This design was run with a modified .lib file in place of the original IHP SG13G2 PDK's. Gate delays, capacitances and power were changed (see the excerpt below), so these are not the results of the original IHP SG13G2. The PDK's .lef, .gds and wire RC files are unchanged.

<file path="config.mk">
export PLATFORM = ihp-sg13g2
export DESIGN_NAME = fifo_pop_streamer
export DESIGN_NICKNAME = d
export VERILOG_FILES = /design/src/rtl/fifo_pop_streamer.sv
export SDC_FILE = /design/constraint.sdc
export NUM_CORES = 1
export LEC_CHECK = 0
export BUFFER_PORTS_ARGS = -buffer_cell sg13g2_buf_2
export CORE_MARGIN = 24
export CORE_UTILIZATION = 57
export DETAILED_ROUTE_END_ITERATION = 8
export HOLD_SLACK_MARGIN = 0.02
export LIB_FILES = /design/modified/sg13g2_stdcell_typ_1p20V_25C.lib
export PLACE_DENSITY = 0.81
export SETUP_SLACK_MARGIN = 0.15
export SYNTH_ARGS = -nofsm -noshare
export SYNTH_HDL_FRONTEND = slang
export SYNTH_SLANG_ARGS = --single-unit
</file>
<file path="constraint.sdc">
create_clock -name clk -period 1.77 [get_ports clk]
set_input_delay 0.2655 -clock clk [delete_from_list [all_inputs] [get_ports clk]]
set_output_delay 0.2655 -clock clk [all_outputs]
set_load 0.005 [all_outputs]
</file>
<file path="src/rtl/fifo_pop_streamer.sv">
// Drains a 1-cycle pop-latency FIFO read port into a skid buffer and presents a valid/ready stream (out_valid 2 cycles after the pop).
// Pops stall once buffered plus in-flight words fill the skid, so backpressure never drops a word; FIFO_POP_STREAMER_STATS_EN enables pop_count.
module fifo_pop_streamer #(
   parameter int DATA_WIDTH = 32,
   parameter int SKID_DEPTH = 4
) (
   input  logic                        clk,
   input  logic                        reset,
   input  logic                        enable,
   output logic                        fifo_pop_enable,
   input  logic                        fifo_pop_valid,
   input  logic [DATA_WIDTH-1:0]       fifo_pop_data,
   input  logic                        fifo_pop_empty,
   output logic                        out_valid,
   output logic [DATA_WIDTH-1:0]       out_data,
   input  logic                        out_ready,
   output logic [$clog2(SKID_DEPTH):0] occupancy,
   output logic                        error,
   output logic [31:0]                 pop_count
);
   localparam int PTR_W = $clog2(SKID_DEPTH);
   localparam int OCC_W = PTR_W + 1;
   localparam logic [OCC_W:0] DEPTH = (OCC_W+1)'(SKID_DEPTH);

   logic [DATA_WIDTH-1:0] mem_q [SKID_DEPTH];
   logic [PTR_W-1:0]      wr_ptr_q, wr_ptr_d;
   logic [PTR_W-1:0]      rd_ptr_q, rd_ptr_d;
   logic [OCC_W-1:0]      occ_q, occ_d;
   logic                  in_flight_q, in_flight_d;
   logic                  error_q, error_d;
   logic [OCC_W:0]        pending;
   logic                  capture;
   logic                  dequeue;

   // Issue looks only at registered state, never out_ready, so a same-cycle dequeue is not credited.
   always_comb begin
      pending         = {1'b0, occ_q} + {{OCC_W{1'b0}}, in_flight_q};
      fifo_pop_enable = enable & ~fifo_pop_empty & ~reset & (pending < DEPTH);
   end

   assign out_valid = (occ_q != '0);
   assign out_data  = mem_q[rd_ptr_q];
   assign occupancy = occ_q;
   assign error     = error_q;

   always_comb begin
      capture     = fifo_pop_valid & in_flight_q;
      dequeue     = out_valid & out_ready;
      in_flight_d = fifo_pop_enable;
      wr_ptr_d    = wr_ptr_q;
      rd_ptr_d    = rd_ptr_q;
      occ_d       = occ_q;
      if (capture) begin
         wr_ptr_d = wr_ptr_q + PTR_W'(1);
      end
      if (dequeue) begin
         rd_ptr_d = rd_ptr_q + PTR_W'(1);
      end
      case ({capture, dequeue})
         2'b10:   occ_d = occ_q + OCC_W'(1);
         2'b01:   occ_d = occ_q - OCC_W'(1);
         default: occ_d = occ_q;
      endcase
      // Both a spurious return and a missing return are sticky faults.
      error_d = error_q | (fifo_pop_valid ^ in_flight_q);
   end

   always_ff @(posedge clk) begin
      if (reset) begin
         wr_ptr_q    <= '0;
         rd_ptr_q    <= '0;
         occ_q       <= '0;
         in_flight_q <= 1'b0;
         error_q     <= 1'b0;
      end else begin
         wr_ptr_q    <= wr_ptr_d;
         rd_ptr_q    <= rd_ptr_d;
         occ_q       <= occ_d;
         in_flight_q <= in_flight_d;
         error_q     <= error_d;
      end
   end

   always_ff @(posedge clk) begin
      if (capture) begin
         mem_q[wr_ptr_q] <= fifo_pop_data;
      end
   end

`ifdef FIFO_POP_STREAMER_STATS_EN
   logic [31:0] pop_count_q, pop_count_d;

   always_comb begin
      pop_count_d = pop_count_q;
      if (capture && (pop_count_q != 32'hFFFF_FFFF)) begin
         pop_count_d = pop_count_q + 32'd1;
      end
   end

   always_ff @(posedge clk) begin
      if (reset) begin
         pop_count_q <= '0;
      end else begin
         pop_count_q <= pop_count_d;
      end
   end

   assign pop_count = pop_count_q;
`else
   assign pop_count = 32'd0;
`endif

endmodule

</file>
<file path="ihp-sg13g2_excerpts/config.mk">
# Excerpt of ihp-sg13g2/config.mk
# A value set with ?= is a default, which the design's own settings replace.
export DONT_USE_CELLS += \
sg13g2_lgcp_1 \
sg13g2_sighold \
sg13g2_slgcp_1 \
sg13g2_dfrbp_2
export CORE_MARGIN ?= 17.5
export PLACE_DENSITY ?= 0.65
export MIN_ROUTING_LAYER    ?= Metal2
export MAX_ROUTING_LAYER    ?= Metal5
</file>
<file path="ihp-sg13g2_excerpts/tech.lef">
# Excerpt of ihp-sg13g2/lef/sg13g2_tech.lef
LAYER Metal1
  TYPE ROUTING ;
  DIRECTION HORIZONTAL ;
  PITCH 0.42 ;
  WIDTH 0.16 ;
END Metal1
LAYER Metal2
  TYPE ROUTING ;
  DIRECTION VERTICAL ;
  PITCH 0.48 ;
  WIDTH 0.20 ;
END Metal2
LAYER Metal3
  TYPE ROUTING ;
  DIRECTION HORIZONTAL ;
  PITCH 0.42 ;
  WIDTH 0.20 ;
END Metal3
LAYER Metal4
  TYPE ROUTING ;
  DIRECTION VERTICAL ;
  PITCH 0.48 ;
  WIDTH 0.20 ;
END Metal4
LAYER Metal5
  TYPE ROUTING ;
  DIRECTION HORIZONTAL ;
  PITCH 0.42 ;
  WIDTH 0.20 ;
END Metal5
# Excerpt of ihp-sg13g2/lef/sg13g2_stdcell.lef
SITE CoreSite
  CLASS CORE ;
  SIZE 0.48 BY 3.78 ;
END CoreSite
</file>
<file path="ihp-sg13g2_excerpts/setRC.tcl">
# Excerpt of ihp-sg13g2/setRC.tcl
# kohm/um and pF/um, for estimates until the routed wires are extracted.
set_layer_rc -layer Metal2 -resistance 2.53519E-03 -capacitance 1.69121E-04
set_layer_rc -layer Metal3 -resistance 1.54329E-03 -capacitance 1.82832E-04
set_layer_rc -layer Metal4 -resistance 6.31424E-04 -capacitance 1.66454E-04
set_layer_rc -layer Metal5 -resistance 6.84051E-04 -capacitance 8.57431E-05
set_wire_rc -signal -resistance 2.07259E-03 -capacitance 1.73072E-04
set_wire_rc -clock -resistance 2.48603E-03 -capacitance 1.44812E-04
</file>
<file path="ihp-sg13g2_excerpts/modified/cells.lib">
/* modified .lib (not the original values) */
/* Excerpt of the modified library that the flow read. Cells: for some kinds of gate, the type with
   the most instances after synthesis of the first run. Some cells of the worst setup path after
   layout of the first run are included. Some of that path's arcs have their delay table, with only
   the index points near the path's slews and loads. Of an arc's conditions, only those that set its
   delay on the path are kept. Further tables are examples, with their first few index points only.
   Other cells, attributes and tables are omitted. */
/* /design/modified/sg13g2_stdcell_typ_1p20V_25C.lib (modified) */
library (sg13g2_stdcell_typ_1p20V_25C) {
  delay_model : table_lookup;
  capacitive_load_unit (1,pf);
  leakage_power_unit : "1pW";
  time_unit : "1ns";
  voltage_unit : "1V";
  nom_voltage : 1.2;
  power_lut_template (POWER_7x7ds1) {
    variable_1 : input_transition_time;
    variable_2 : total_output_net_capacitance;
  }
  lu_table_template (TIMING_DELAY_7x7ds1) {
    variable_1 : input_net_transition;
    variable_2 : total_output_net_capacitance;
  }
  power_lut_template (passive_POWER_7x1ds1) {
    variable_1 : input_transition_time;
  }
  cell (sg13g2_a21oi_1) {
    area : 9.072;
    cell_leakage_power : 128.214;
    pin (Y) {
      direction : "output";
      function : "!((A1*A2)+B1)";
      max_capacitance : 0.3;
      timing () {
        related_pin : "A1";
        timing_sense : negative_unate;
        timing_type : combinational;
        cell_rise (TIMING_DELAY_7x7ds1) {
          index_1 ("0.0186, 0.0966");
          index_2 ("0.001, 0.0234, 0.039");
          values ( \
            "0.0600451, 0.22874, 0.343982", \
            "0.0929892, 0.270287, 0.386072" \
          );
        }
      }
    }
    pin (A1) {
      direction : "input";
      capacitance : 0.0037674;
    }
    pin (A2) {
      direction : "input";
      capacitance : 0.00381186;
    }
    pin (B1) {
      direction : "input";
      capacitance : 0.00359786;
    }
  }
  cell (sg13g2_and3_1) {
    area : 12.7008;
    cell_leakage_power : 180.394;
    pin (X) {
      direction : "output";
      function : "(A*B*C)";
      max_capacitance : 0.3;
      timing () {
        related_pin : "A";
        timing_sense : positive_unate;
        timing_type : combinational;
        cell_rise (TIMING_DELAY_7x7ds1) {
          index_1 ("0.0186, 0.0966, 0.174");
          index_2 ("0.001, 0.0234");
          values ( \
            "0.129457, 0.238332", \
            "0.175248, 0.284858", \
            "0.208583, 0.320403" \
          );
        }
      }
    }
    pin (A) {
      direction : "input";
      capacitance : 0.00245965;
    }
    pin (B) {
      direction : "input";
      capacitance : 0.00243898;
    }
    pin (C) {
      direction : "input";
      capacitance : 0.00244681;
    }
  }
  cell (sg13g2_buf_1) {
    area : 7.2576;
    cell_leakage_power : 108.111;
    pin (X) {
      direction : "output";
      function : "A";
      max_capacitance : 0.3;
      internal_power () {
        related_pin : "A";
        rise_power (POWER_7x7ds1) {
          index_1 ("0.0186, 0.0966, 0.174");
          index_2 ("0.001, 0.0234, 0.039");
          values ( \
            "0.00514298, 0.00551198, 0.0055025", \
            "0.00489874, 0.0052012, 0.00527032", \
            "0.00493294, 0.00515481, 0.00516257" \
          );
        }
      }
    }
    pin (A) {
      direction : "input";
      capacitance : 0.00233129;
    }
  }
  cell (sg13g2_buf_16) {
    area : 45.36;
    pin (X) {
      direction : "output";
      function : "A";
      max_capacitance : 4.8;
      timing () {
        related_pin : "A";
        timing_sense : positive_unate;
        timing_type : combinational;
        cell_rise (TIMING_DELAY_7x7ds1) {
          index_1 ("0.0186, 0.0966");
          index_2 ("0.001, 0.3744");
          values ( \
            "0.0996259, 0.231297", \
            "0.166626, 0.300421" \
          );
        }
      }
    }
    pin (A) {
      direction : "input";
      capacitance : 0.0175614;
    }
  }
  cell (sg13g2_buf_2) {
    area : 9.072;
    pin (X) {
      direction : "output";
      function : "A";
      max_capacitance : 0.6;
      timing () {
        related_pin : "A";
        timing_sense : positive_unate;
        timing_type : combinational;
        cell_rise (TIMING_DELAY_7x7ds1) {
          index_1 ("0.0186, 0.0966");
          index_2 ("0.001, 0.0468");
          values ( \
            "0.0998016, 0.22464", \
            "0.166445, 0.293207" \
          );
        }
      }
    }
    pin (A) {
      direction : "input";
      capacitance : 0.00269784;
    }
  }
  cell (sg13g2_dfrbpq_1) {
    area : 48.9888;
    cell_leakage_power : 714.722;
    pin (Q) {
      direction : "output";
      function : "IQ";
      max_capacitance : 0.3;
    }
    pin (CLK) {
      direction : "input";
      capacitance : 0.00337901;
      internal_power () {
        rise_power (passive_POWER_7x1ds1) {
          index_1 ("0.0186, 0.0966, 0.174");
          values ( \
            "0.00695948, 0.00671611, 0.00673275" \
          );
        }
      }
    }
    pin (D) {
      direction : "input";
      capacitance : 0.00173194;
    }
    pin (RESET_B) {
      direction : "input";
      capacitance : 0.00620573;
    }
    ff (IQ,IQN) {
      clear : "RESET_B'";
      clocked_on : "CLK";
      next_state : "D";
    }
  }
  cell (sg13g2_dfrbpq_2) {
    area : 50.8032;
    pin (Q) {
      direction : "output";
      function : "IQ";
      max_capacitance : 0.6;
      timing () {
        related_pin : "CLK";
        timing_sense : non_unate;
        timing_type : rising_edge;
        cell_rise (TIMING_DELAY_7x7ds1) {
          index_1 ("0.0186, 0.0966, 0.174");
          index_2 ("0.001, 0.0468, 0.078");
          values ( \
            "0.247869, 0.354083, 0.41855", \
            "0.303441, 0.409642, 0.47406", \
            "0.341458, 0.447635, 0.511993" \
          );
        }
      }
    }
    pin (CLK) {
      direction : "input";
      capacitance : 0.00339045;
    }
    pin (D) {
      direction : "input";
      capacitance : 0.0017364;
    }
    pin (RESET_B) {
      direction : "input";
      capacitance : 0.00625948;
    }
    ff (IQ,IQN) {
      clear : "RESET_B'";
      clocked_on : "CLK";
      next_state : "D";
    }
  }
  cell (sg13g2_inv_1) {
    area : 5.4432;
    cell_leakage_power : 52.9227;
    pin (Y) {
      direction : "output";
      function : "!(A)";
      max_capacitance : 0.3;
      timing () {
        related_pin : "A";
        timing_sense : negative_unate;
        timing_type : combinational;
        cell_rise (TIMING_DELAY_7x7ds1) {
          index_1 ("0.0186, 0.0966, 0.174");
          index_2 ("0.001, 0.0234");
          values ( \
            "0.0353713, 0.146023", \
            "0.0685134, 0.219092", \
            "0.08507, 0.276972" \
          );
        }
      }
    }
    pin (A) {
      direction : "input";
      capacitance : 0.00278143;
    }
  }
  cell (sg13g2_mux2_1) {
    area : 18.144;
    cell_leakage_power : 226.632;
    pin (X) {
      direction : "output";
      function : "(!S*A0)+(S*A1)";
      max_capacitance : 0.3;
      internal_power () {
        related_pin : "S";
        rise_power (POWER_7x7ds1) {
          index_1 ("0.0186, 0.0966");
          index_2 ("0.001, 0.0234, 0.039");
          values ( \
            "0.00599067, 0.00624186, 0.00626001", \
            "0.00593038, 0.00616884, 0.00620739" \
          );
        }
      }
    }
    pin (A0) {
      direction : "input";
      capacitance : 0.00364252;
    }
    pin (A1) {
      direction : "input";
      capacitance : 0.00377884;
    }
    pin (S) {
      direction : "input";
      capacitance : 0.00661591;
    }
  }
  cell (sg13g2_mux4_1) {
    area : 38.1024;
    pin (X) {
      direction : "output";
      function : "(A0*(!S0*!S1))+(A1*(S0*!S1))+(A2*(!S0*S1))+(A3*(S0*S1))";
      max_capacitance : 0.3;
      timing () {
        related_pin : "S0";
        timing_sense : negative_unate;
        timing_type : combinational;
        when : "(A2 * !A3 * S1)";
        cell_fall (TIMING_DELAY_7x7ds1) {
          index_1 ("0.0186, 0.0966");
          index_2 ("0.001, 0.0234");
          values ( \
            "0.305891, 0.432973", \
            "0.368052, 0.494913" \
          );
        }
      }
    }
    pin (A0) {
      direction : "input";
      capacitance : 0.00364494;
    }
    pin (A1) {
      direction : "input";
      capacitance : 0.00361526;
    }
    pin (A2) {
      direction : "input";
      capacitance : 0.00364318;
    }
    pin (A3) {
      direction : "input";
      capacitance : 0.00372408;
    }
    pin (S0) {
      direction : "input";
      capacitance : 0.0108059;
    }
    pin (S1) {
      direction : "input";
      capacitance : 0.00657365;
    }
  }
  cell (sg13g2_nand3_1) {
    area : 9.072;
    cell_leakage_power : 85.4411;
    pin (Y) {
      direction : "output";
      function : "!(A*B*C)";
      max_capacitance : 0.3;
      timing () {
        related_pin : "A";
        timing_sense : negative_unate;
        timing_type : combinational;
        cell_rise (TIMING_DELAY_7x7ds1) {
          index_1 ("0.0186, 0.0966, 0.174");
          index_2 ("0.001, 0.0234, 0.039");
          values ( \
            "0.0394526, 0.137656, 0.204244", \
            "0.0759131, 0.203847, 0.272575", \
            "0.0940055, 0.256445, 0.333094" \
          );
        }
      }
    }
    pin (A) {
      direction : "input";
      capacitance : 0.00322534;
    }
    pin (B) {
      direction : "input";
      capacitance : 0.00337063;
    }
    pin (C) {
      direction : "input";
      capacitance : 0.00333667;
    }
  }
  cell (sg13g2_nor2_1) {
    area : 7.2576;
    cell_leakage_power : 77.1189;
    pin (Y) {
      direction : "output";
      function : "!(A+B)";
      max_capacitance : 0.3;
      timing () {
        related_pin : "A";
        timing_sense : negative_unate;
        timing_type : combinational;
        cell_rise (TIMING_DELAY_7x7ds1) {
          index_1 ("0.0186, 0.0966");
          index_2 ("0.001, 0.0234");
          values ( \
            "0.0515959, 0.212688", \
            "0.080701, 0.250969" \
          );
        }
      }
    }
    pin (A) {
      direction : "input";
      capacitance : 0.00282783;
    }
    pin (B) {
      direction : "input";
      capacitance : 0.00271473;
    }
  }
  cell (sg13g2_o21ai_1) {
    area : 9.072;
    cell_leakage_power : 151.968;
    pin (Y) {
      direction : "output";
      function : "!((A1+A2)*B1)";
      max_capacitance : 0.3;
      timing () {
        related_pin : "A1";
        timing_sense : negative_unate;
        timing_type : combinational;
        cell_rise (TIMING_DELAY_7x7ds1) {
          index_1 ("0.0186, 0.0966, 0.174");
          index_2 ("0.001, 0.0234, 0.039");
          values ( \
            "0.12232, 0.409237, 0.605701", \
            "0.174487, 0.468539, 0.66552", \
            "0.208408, 0.51929, 0.716992" \
          );
        }
      }
    }
    pin (A1) {
      direction : "input";
      capacitance : 0.00370871;
    }
    pin (A2) {
      direction : "input";
      capacitance : 0.00367466;
    }
    pin (B1) {
      direction : "input";
      capacitance : 0.00353059;
    }
  }
  cell (sg13g2_or3_1) {
    area : 12.7008;
    cell_leakage_power : 125.581;
    pin (X) {
      direction : "output";
      function : "(A+B+C)";
      max_capacitance : 0.3;
      timing () {
        related_pin : "A";
        timing_sense : positive_unate;
        timing_type : combinational;
        cell_rise (TIMING_DELAY_7x7ds1) {
          index_1 ("0.0186, 0.0966");
          index_2 ("0.001, 0.0234, 0.039");
          values ( \
            "0.0761766, 0.155992, 0.20757", \
            "0.124422, 0.204703, 0.256233" \
          );
        }
      }
    }
    pin (A) {
      direction : "input";
      capacitance : 0.00300931;
    }
    pin (B) {
      direction : "input";
      capacitance : 0.00293205;
    }
    pin (C) {
      direction : "input";
      capacitance : 0.00278757;
    }
  }
  cell (sg13g2_tiehi) {
    area : 7.2576;
    cell_leakage_power : 48.7755;
    pin (L_HI) {
      direction : "output";
      function : "1";
    }
  }
  cell (sg13g2_xnor2_1) {
    area : 14.5152;
    cell_leakage_power : 177.238;
    pin (Y) {
      direction : "output";
      function : "!(A^B)";
      max_capacitance : 0.3;
      timing () {
        related_pin : "A";
        timing_sense : non_unate;
        timing_type : combinational;
        cell_rise (TIMING_DELAY_7x7ds1) {
          index_1 ("0.0186, 0.0966");
          index_2 ("0.001, 0.0234, 0.039");
          values ( \
            "0.0679951, 0.233019, 0.345434", \
            "0.102422, 0.273229, 0.386099" \
          );
        }
      }
    }
    pin (A) {
      direction : "input";
      capacitance : 0.00798294;
    }
    pin (B) {
      direction : "input";
      capacitance : 0.0072254;
    }
  }
}
</file>
(results with the modified .lib)
### Use of the excerpt's cells after synthesis of the first run

Instances and area
* dfrbpq_1: number 139, total area 6809.4 um^2
* mux2_1: number 100, total area 1814.4 um^2
* buf_1: number 35, total area 254.0 um^2
* mux4_1: number 32, total area 1219.3 um^2
* nor2_1: number 11, total area 79.8 um^2
* buf_16: number 7, total area 317.5 um^2
* buf_2: number 4, total area 36.3 um^2
* xnor2_1: number 3, total area 43.5 um^2
* nand3_1: number 3, total area 27.2 um^2
* and3_1: number 2, total area 25.4 um^2
* a21oi_1: number 2, total area 18.1 um^2
* inv_1: number 2, total area 10.9 um^2
* or3_1: number 1, total area 12.7 um^2
* o21ai_1: number 1, total area 9.1 um^2
* tiehi: number 1, total area 7.3 um^2
* other types (13): number 58, total area 1050.5 um^2
* total: number 401, total area 11735.5 um^2

### Slew, load and delay along the final worst setup path of the first run

Loads are pin plus wire capacitance. Wire resistance can move a delay away from a plain table lookup.

* kind: flip-flop to output port
* clock arrival at the launching flip-flop: 0.7373 ns

Arcs
* dfrbpq_2: pins CLK -> Q, edge in and out rise -> rise, input wire delay 0.0000 ns, input slew 0.0483 ns, output load 0.0266 pF, cell delay 0.3281 ns, output arrival 1.0654 ns
* buf_16: pins A -> X, edge in and out rise -> rise, input wire delay 0.0004 ns, input slew 0.0965 ns, output load 0.1303 pF, cell delay 0.2102 ns, output arrival 1.2759 ns
* buf_2: pins A -> X, edge in and out rise -> rise, input wire delay 0.0055 ns, input slew 0.0847 ns, output load 0.0169 pF, cell delay 0.1999 ns, output arrival 1.4813 ns
* mux4_1: pins S0 -> X, edge in and out rise -> fall, input wire delay 0.0003 ns, input slew 0.0826 ns, output load 0.0120 pF, cell delay 0.4192 ns, output arrival 1.9009 ns
* buf_2: pins A -> X, edge in and out fall -> fall, input wire delay 0.0002 ns, input slew 0.1023 ns, output load 0.0094 pF, cell delay 0.1970 ns, output arrival 2.0981 ns

* arrival: 2.0983 ns
* data required time: 1.5045 ns
* path slack: -0.5938 ns

(results with the modified .lib)
==> results.json, run 1 <==
{
  "clkSlewWorstSetupHoldPaths_ns": 0.05,
  "start_util_pct": 58.7,
  "vias": 4017,
  "dp.final_hpwl_um": 15200,
  "vdd_drop_max_mv": 4.18,
  "setup_tns_ns": -16.78,
  "required_ns": 1.50,
  "drv_slew": 0,
  "avgSynthCellArea_um2": 29.3,
  "cp_common_cell": "buf_2",
  "gp_congestion": 0.561,
  "seq_area_frac_synth_pct": 58.0,
  "synth_ff_type": "dfrbpq_1",
  "metal3WireLength_um": 9580,
  "syn_area_um2": 11700,
  "synth_seq_cells": 139,
  "whs_ns": 0.0826,
  "tap_cells": 0,
  "htree_levels": 5,
  "numCtsBuffers": 49,
  "rrSetupSlack_ns": 0.04,
  "drive_gt1_share_pct": 29.4,
  "wl_um": 22600,
  "worst_slack_ns": -0.594,
  "die_h_um": 191,
  "max-slew-margin-rel_pct": 87.5,
  "final_cells": 741,
  "power_density_nw_per_um2": 461,
  "place_inst": 622,
  "top_layer": "Metal5",
  "metal2Wirelength_um": 12700,
  "skew_ns": 0.00775,
  "cap_violations": 0,
  "min_period_over_period_pct": 134,
  "timing.fmax_ghz": 0.423,
  "syn2layout_area_growth_pct": 39.7,
  "insertion_delay_ns": 0.75,
  "min_period_ns": 2.36,
  "p_leak_nw": 399,
  "root_buffer": "buf_8",
  "crit_family": "buffers and inverters",
  "cp_slowest_cell": "mux4_1",
  "wire_per_inst_um": 30.5,
  "grt_antenna_before_repair": 0,
  "grt_overflow": 0,
  "violations": "fanout limit, setup timing",
  "status": "complete, but fails checks",
  "crit_chain": "buf_16 > buf_2 > mux4_1 > buf_2",
  "cts_tree": "built",
  "grt_pass1_vias": 4585,
  "clk_path_buf_depth": 3,
  "ys_warn_count": 1,
  "rsz0062_at_grt": "yes",
  "antenna_left": 0,
  "vias_per_cell": 5.42,
  "min_from": "reset",
  "cp_max_fo": 8,
  "grt_first_pass_wirelength_um": 33800,
  "io_buffer_count": 75,
  "ios": 108,
  "std_cell_rows": 37,
  "drv_fanout": 1,
  "path_class": "reg2out",
  "r2r-start": "wr_ptr_q[0]",
  "drc": 0,
  "setup_viol": 33,
  "die_w_um": 191,
  "first_iter_violations": 126,
  "grt_util_all_layers_pct": 8.29,
  "dr.pass1.iters": 4,
  "cp.arrival_ns": 2.10,
  "layout.nets": 770,
  "grt_max_degree": 17,
  "syn_inst": 401,
  "wl_metal4_um": 287,
  "fillers": 609,
  "cp-start-kind": "register",
  "worst-path-buf-inv": 3,
  "max_stage_delay_ns": 0.42,
  "die_area_um2": 36700,
  "cp-end-kind": "primary output",
  "hold_viol_final": 0,
  "core_um2": 20000,
  "synth.distinct_cells": 28,
  "antenna_cells": 0,
  "worst_pin_slew_ns": 0.314,
  "clock-sinks": 139,
  "hp-class": "in2reg"
}
-- cell type report --
cell class	instances	area, um^2	share of cell area (%)
tie	171	1240	7.57
sequential	139	6820	41.6
timing repair buffer	170	2650	16.1
multi-input combinational	199	4010	24.5
clock buffer	60	1660	10.1
inverter	2	12.7	0.0775
-- flip-flops by register name (all words and copies together) (netlist names), named ones only --
name,flops
mem_q,128
occupancy,3
rd_ptr_q,2
wr_ptr_q,2
error,1
in_flight_q,1
-- per-stage QoR --
step / area, um^2 / util (%) / worst slack (ns) / power (W)
2_1_floorplan: 13000 / - / 0.173 / 0.00334
3_3_place_gp: 13500 / 67.4 / 0.0380 / 0.00360
5_1_grt: 16400 / 82.0 / -0.689 / 0.00783
6_report: 16400 / 82.0 / -0.594 / 0.00756
3_5_place_dp: 13500 / 67.4 / -0.000109 / 0.00362
4_1_cts: 16200 / 80.9 / -0.616 / 0.00754
-- kinds of logic after synthesis --
group	synth area share, %
multiplexers	30.6
flip-flops	58.0
buffers and inverters	7.81
AND/OR/NAND/NOR	2.33
XOR/XNOR	0.742
AO/OA/AOI/OAI	0.356
other	0.124
-- final timing paths --
check                       to  cells past startpoint
setup reg to reg   mem_q[1][7]                      5
hold / removal    occupancy[0]                      3
setup / recovery   out_data[1]                      4
hold reg to reg          error                      2
-- cells in the mapped netlist (all sizes together), types with 2 or more instances --
master	n	area, um^2
a21oi	2	18.1
and3	2	25.4
buf	59	905
dfrbpq	139	6810
inv	2	10.9
mux2	128	2370
mux4	32	1220
nand2	2	14.5
nand2b	2	18.1
nand3	3	27.2
nor2	11	79.8
nor3	2	32.7
nor4	3	32.7
or2	2	20.0
xnor2	3	43.5
xor2	3	43.5
-- cells in the final DEF (no fill, tap or decap), types with 7 or more instances in the layout --
master and instances:
buf_8 55, tielo 32, mux2_2 28, buf_2 78
dfrbpq_1 132, mux2_1 100, buf_1 17, mux4_1 32
tiehi 139, nor2_1 11, dfrbpq_2 7, buf_4 13
buf_16 31, dlygate4sd3_1 36
-- per-layer routing --
metal	vias up	GRT usage [%]
Metal5	-	0
Metal3	41	12.8
Metal4	2	0.135
Metal2	1891	21.2
Metal1	2083	-
-- tightest hold or removal path, stage by stage --
cell	delay, ns
buf_2	0.11
buf_1	0.30
nor2_1	0.10
-- what timing repair did --
item	CTS	global route
setup buffers	14	10
endpoints found under the setup margin	146	144
pin swaps	5	5
gates resized for setup	33	16
hold endpoints to repair	135	0
hold buffers	36	0
-- report_power, final --
| group | switching [W] | total [W] | internal [W] |
|---|---|---|---|
| clock network | 0.00124 | 0.00389 | 0.00264 |
| registers | 0.000112 | 0.00299 | 0.00287 |
| logic | 0.000312 | 0.000689 | 0.000376 |
No activity file was read; power rests on OpenSTA's default activity.
==> run 2, diff against run 1 <==
--- a/config.mk
+++ b/config.mk
@@ -13,6 +13,7 @@
 export LIB_FILES = /design/modified/sg13g2_stdcell_typ_1p20V_25C.lib
 export PLACE_DENSITY = 0.81
 export SETUP_SLACK_MARGIN = 0.15
+export SKIP_LAST_GASP = 1
 export SYNTH_ARGS = -nofsm -noshare
 export SYNTH_HDL_FRONTEND = slang
 export SYNTH_SLANG_ARGS = --single-unit
(results with the modified .lib)
==> run 2 against run 1 <==
  * The flow still finishes with violations (fanout limit, setup timing)
  * Sequential cell count is the same
  * Clock skew is essentially flat
  * Global-route usage is essentially flat
  * Non-clock buffer count is the same
  * Sequential power is essentially flat
  * Die area is the same
  * Clock power is essentially flat
==> results.json, run 2 (synthesized netlist as in run 1, its figures left out) <==
{
  "gp_congestion": 0.561,
  "dp.final_hpwl_um": 15200,
  "finalPower_w": 0.00757,
  "die_w_um": 191,
  "io_buffer_count": 75,
  "cap_violations": 0,
  "min_from": "reset",
  "worst_pin_slew_ns": 0.313,
  "skew_ns": 0.00795,
  "power_density_nw_per_um2": 460,
  "start_util_pct": 58.7,
  "metal2Wirelength_um": 12800,
  "cp-end-kind": "primary output",
  "required_ns": 1.50,
  "insertion_delay_ns": 0.74,
  "wire_per_inst_um": 31.0,
  "largest_register": "mem_q",
  "grt_antenna_before_repair": 0,
  "dr.pass1.iters": 4,
  "drv_slew": 0,
  "drv_fanout": 1,
  "metal3WireLength_um": 9700,
  "min_period_over_period_pct": 132,
  "drive_gt1_share_pct": 29.7,
  "grt_first_pass_wirelength_um": 34000,
  "grt_pass1_vias": 4602,
  "cp.arrival_ns": 2.08,
  "hp-class": "in2reg",
  "cp_common_cell": "buf_16",
  "root_buffer": "buf_8",
  "timing.fmax_ghz": 0.427,
  "rsz0062_at_grt": "yes",
  "crit_chain": "buf_16 > buf_16 > mux4_1 > buf_2",
  "max-slew-margin-rel_pct": 87.5,
  "crit_family": "buffers and inverters",
  "clock-sinks": 139,
  "syn2layout_area_growth_pct": 40.1,
  "clkSlewWorstSetupHoldPaths_ns": 0.05,
  "antenna_cells": 0,
  "p_leak_nw": 397,
  "final_cell_mix": "139 x tiehi, 132 x dfrbpq_1, 100 x mux2_1",
  "rrSetupSlack_ns": 0.05,
  "r2r-start": "wr_ptr_q[0]",
  "layout.nets": 770,
  "violations": "fanout limit, setup timing",
  "final_common_cell": "tiehi",
  "largest_register_ffs": 128,
  "path_class": "reg2out",
  "drc": 0,
  "vias": 4074,
  "clk_path_buf_depth": 3,
  "antenna_left": 0,
  "tap_cells": 0,
  "grt_util_all_layers_pct": 8.34,
  "numCtsBuffers": 49,
  "wl_metal4_um": 475,
  "setup_viol": 33,
  "htree_levels": 5,
  "first_iter_violations": 172,
  "wl_um": 22900,
  "setup_tns_ns": -16.48,
  "std_cell_rows": 37,
  "die_area_um2": 36700,
  "pre_cts_ws_ns": -0.000109,
  "grt_overflow": 0,
  "vdd_drop_max_mv": 4.61,
  "cp-start-kind": "register",
  "ios": 108,
  "core_um2": 20000,
  "die_h_um": 191,
  "cp_max_fo": 8,
  "min_period_ns": 2.34,
  "hold_viol_final": 0,
  "status": "complete, but fails checks",
  "vias_per_cell": 5.50,
  "cp_slowest_cell": "mux4_1",
  "worst-path-buf-inv": 3,
  "worst_slack_ns": -0.574,
  "grt_max_degree": 17,
  "cts_tree": "built",
  "max_stage_delay_ns": 0.41
}
[run 2: cell count changes in the layout (fill, tap and decap cells not counted)]
| cell | delta |
|---|---|
| buf_8 | +3 |
| buf_1 | -2 |
| buf_2 | -1 |
[run 2: layout make-up]
type | instances | area [um^2]
repair buffers | 170 | 2690
flip-flops and latches | 139 | 6820
multi-input cells | 199 | 4010
inverters | 2 | 12.7
clock buffers | 60 | 1660
fillers | 608 | 3560
tie cells | 171 | 1240
[run 2: path summary, 6_finish.rpt]
path,to,cells past startpoint
min reg2reg,error,2
min,occupancy[0],3
max,out_data[19],4
max reg2reg,mem_q[1][7],5
[run 2: timing repair]
item | 4_1_cts | 5_1_grt
setup endpoints to repair | 146 | 143
setup buffers | 14 | 10
endpoints found under the hold margin | 135 | 0
pin swaps | 5 | 5
hold buffers | 36 | 0
resized for setup | 31 | 23
[run 2: where the power goes]
part | internal, W | switching, W
sequential | 0.00287 | 0.000115
combinational | 0.000380 | 0.000312
clock | 0.00264 | 0.00124
total | 0.00590 | 0.00167
[run 2: stage by stage]
step	util, %	std cells	instance area [um^2]	hold WS (ns)
6_report	82.2	741	16400	0.0853
5_1_grt	82.2	741	16400	0.0942
4_1_cts	80.9	732	16200	0.0699
3_5_place_dp	67.4	622	13500	0.410
3_3_place_gp	67.4	622	13500	0.410
2_1_floorplan	-	570	13000	0.353
[run 2: per-layer routing]
layer / part of all wire [%] / global-route usage (%) / vias up
Metal5: 0 / 0 / -
Metal3: 42 / 12.9 / 64
Metal4: 2.1 / 0.135 / 0
Metal1: - / - / 2088
Metal2: 56 / 21.3 / 1922
[run 2: tightest hold or removal path: cells and delay by family]
kind          cells  cell delay [ns]
simple gates      1             0.10
buf+inv           2             0.41
==> run 3, diff against run 2 <==
--- a/config.mk
+++ b/config.mk
@@ -5,6 +5,7 @@
 export SDC_FILE = /design/constraint.sdc
 export NUM_CORES = 1
 export LEC_CHECK = 0
+export ABC_CLOCK_PERIOD_IN_PS = 2400
 export BUFFER_PORTS_ARGS = -buffer_cell sg13g2_buf_2
 export CORE_MARGIN = 24
 export CORE_UTILIZATION = 57
==> constraint.sdc (replaced) <==
create_clock -name clk -period 2.4 [get_ports clk]
set_input_delay 0.36 -clock clk [delete_from_list [all_inputs] [get_ports clk]]
set_output_delay 0.36 -clock clk [all_outputs]
set_load 0.005 [all_outputs]
(results with the modified .lib)
==> run 3 against run 2 <==
  * The run still ends with fanout limit, setup timing unresolved
  * Largest power group unchanged
  * Sequential cell count did not move
  * Sequential share of layout area rose by 1.5 points
  * Worst setup slack improved by 0.49 ns
  * Critical path type unchanged
  * Via count fell by 4.1%
==> results.json, run 3 (synthesized netlist as in run 1, its figures left out) <==
{
  "cp_max_fo": 5,
  "grt_max_degree": 17,
  "layout.nets": 759,
  "power_density_nw_per_um2": 351,
  "tap_cells": 0,
  "final_cell_mix": "139 x tiehi, 137 x dfrbpq_1, 100 x mux2_1",
  "min_period_over_period_pct": 103,
  "timing.fmax_ghz": 0.403,
  "vias_per_cell": 5.35,
  "path_class": "reg2out",
  "rsz0062_at_grt": "yes",
  "final_common_cell": "tiehi",
  "root_buffer": "buf_8",
  "insertion_delay_ns": 0.75,
  "skew_ns": 0.0128,
  "grt_first_pass_wirelength_um": 33800,
  "cp.arrival_ns": 2.12,
  "cp-end-kind": "primary output",
  "gp_congestion": 0.564,
  "clk_path_buf_depth": 3,
  "required_ns": 2.04,
  "status": "complete, but fails checks",
  "min_path_cells": 4,
  "clock-sinks": 139,
  "max-slew-margin-rel_pct": 77.7,
  "cp-start-kind": "register",
  "p_leak_nw": 407,
  "worst_slack_ns": -0.0832,
  "finalPower_w": 0.00556,
  "cap_violations": 0,
  "drive_gt1_share_pct": 27.8,
  "ios": 108,
  "violations": "fanout limit, setup timing",
  "vdd_drop_max_mv": 3.74,
  "setup_viol": 17,
  "cts_tree": "built",
  "dr.pass1.iters": 4,
  "die_h_um": 191,
  "metal2Wirelength_um": 12800,
  "metal3WireLength_um": 9080,
  "largest_register_ffs": 128,
  "crit_chain": "buf_8 > buf_8 > mux4_1 > buf_2",
  "cp_num_cells": 4,
  "vias": 3907,
  "start_util_pct": 58.7,
  "wl_metal4_um": 160,
  "grt_pass1_vias": 4549,
  "min_period_ns": 2.48,
  "worst_pin_slew_ns": 0.559,
  "max_stage_delay_ns": 0.42,
  "grt_overflow": 0,
  "grt_antenna_before_repair": 0,
  "grt_util_all_layers_pct": 8.32,
  "dp.final_hpwl_um": 16000,
  "crit_family": "buffers and inverters",
  "drv_slew": 0,
  "hold_viol_final": 0,
  "numCtsBuffers": 49,
  "clkSlewWorstSetupHoldPaths_ns": 0.05,
  "die_w_um": 191,
  "drv_fanout": 1,
  "cp_common_cell": "buf_8",
  "cp_slowest_cell": "mux4_1",
  "worst-path-buf-inv": 3,
  "largest_register": "mem_q",
  "die_area_um2": 36700,
  "antenna_left": 0,
  "core_um2": 20000,
  "syn2layout_area_growth_pct": 35.1,
  "io_buffer_count": 75,
  "htree_levels": 5,
  "reg2reg_depth": 5,
  "hp-class": "in2reg",
  "first_iter_violations": 172,
  "utilization_pct": 79.2,
  "std_cell_rows": 37,
  "drc": 0,
  "antenna_cells": 0,
  "wl_um": 22000,
  "wire_per_inst_um": 30.2
}
==> run 3: changes by cell type in the layout (fill, tap and decap cells not counted), moves of 2 or more <==
cell,before,now
dfrbpq_1,132,137
buf_8,58,52
buf_16,31,21
dfrbpq_2,7,2
buf_2,77,86
buf_4,13,11
==> run 3: what timing repair did <==
action / 4_1_cts / 5_1_grt
hold endpoints to repair: 90 / 5
setup endpoints to repair: 32 / 32
pin swaps: 0 / 0
setup buffers: 7 / 2
hold buffers: 33 / 2
resized for setup: 17 / 2
==> run 3: report_power, final <==
| part | total, W | internal, W | switching, W |
|---|---|---|---|
| clock | 0.00286 | 0.00195 | 0.000913 |
| sequential | 0.00220 | 0.00212 | 0.0000816 |
| combinational | 0.000501 | 0.000273 | 0.000227 |
==> run 3: area by class of cell <==
| type | instances | area [um^2] |
|---|---|---|
| clock buffer | 60 | 1660 |
| fill | 680 | 4150 |
| inverter | 2 | 10.9 |
| multi-input combinational | 199 | 4000 |
| sequential | 139 | 6810 |
| tie | 171 | 1240 |
| timing repair buffer | 159 | 2130 |
==> run 3: worst paths after layout <==
check                                     from            to  slack [ns]
worst min register to register           error         error        0.44
worst max register to register     wr_ptr_q[0]  mem_q[1][25]        0.38
worst max-delay path                  register   out_data[5]       -0.08
worst min-delay path            fifo_pop_valid         error        0.07
==> run 3: metrics by stage <==
stage | setup TNS, ns | std cells | worst slack (ns) | area, um^2 | hold WS [ns]
6_report | -0.385 | 730 | -0.0832 | 15900 | 0.0727
5_1_grt | -3.36 | 730 | -0.168 | 15900 | 0.0427
4_1_cts | -1.60 | 726 | -0.0977 | 15800 | 0.0215
3_5_place_dp | 0 | 626 | 0.292 | 13300 | 0.420
3_3_place_gp | 0 | 626 | 0.352 | 13300 | 0.408
2_1_floorplan | 0 | 570 | 0.792 | 13000 | 0.401
==> run 3: worst reg2reg max path, stage by stage, from the launching register on <==
cell and delay (ns):
dfrbpq_1 0.37, nand3_1 0.31, nor2_1 0.17, buf_2 0.33, buf_1 0.33, mux2_1 0.34
==> run 3: metal layers <==
metal	global-route usage, %	up-vias	share of wire (%)
Metal2	21.8	1812	58
Metal5	0	-	0
Metal4	0.0367	0	0.73
Metal3	12.5	32	41
Metal1	-	2063	-
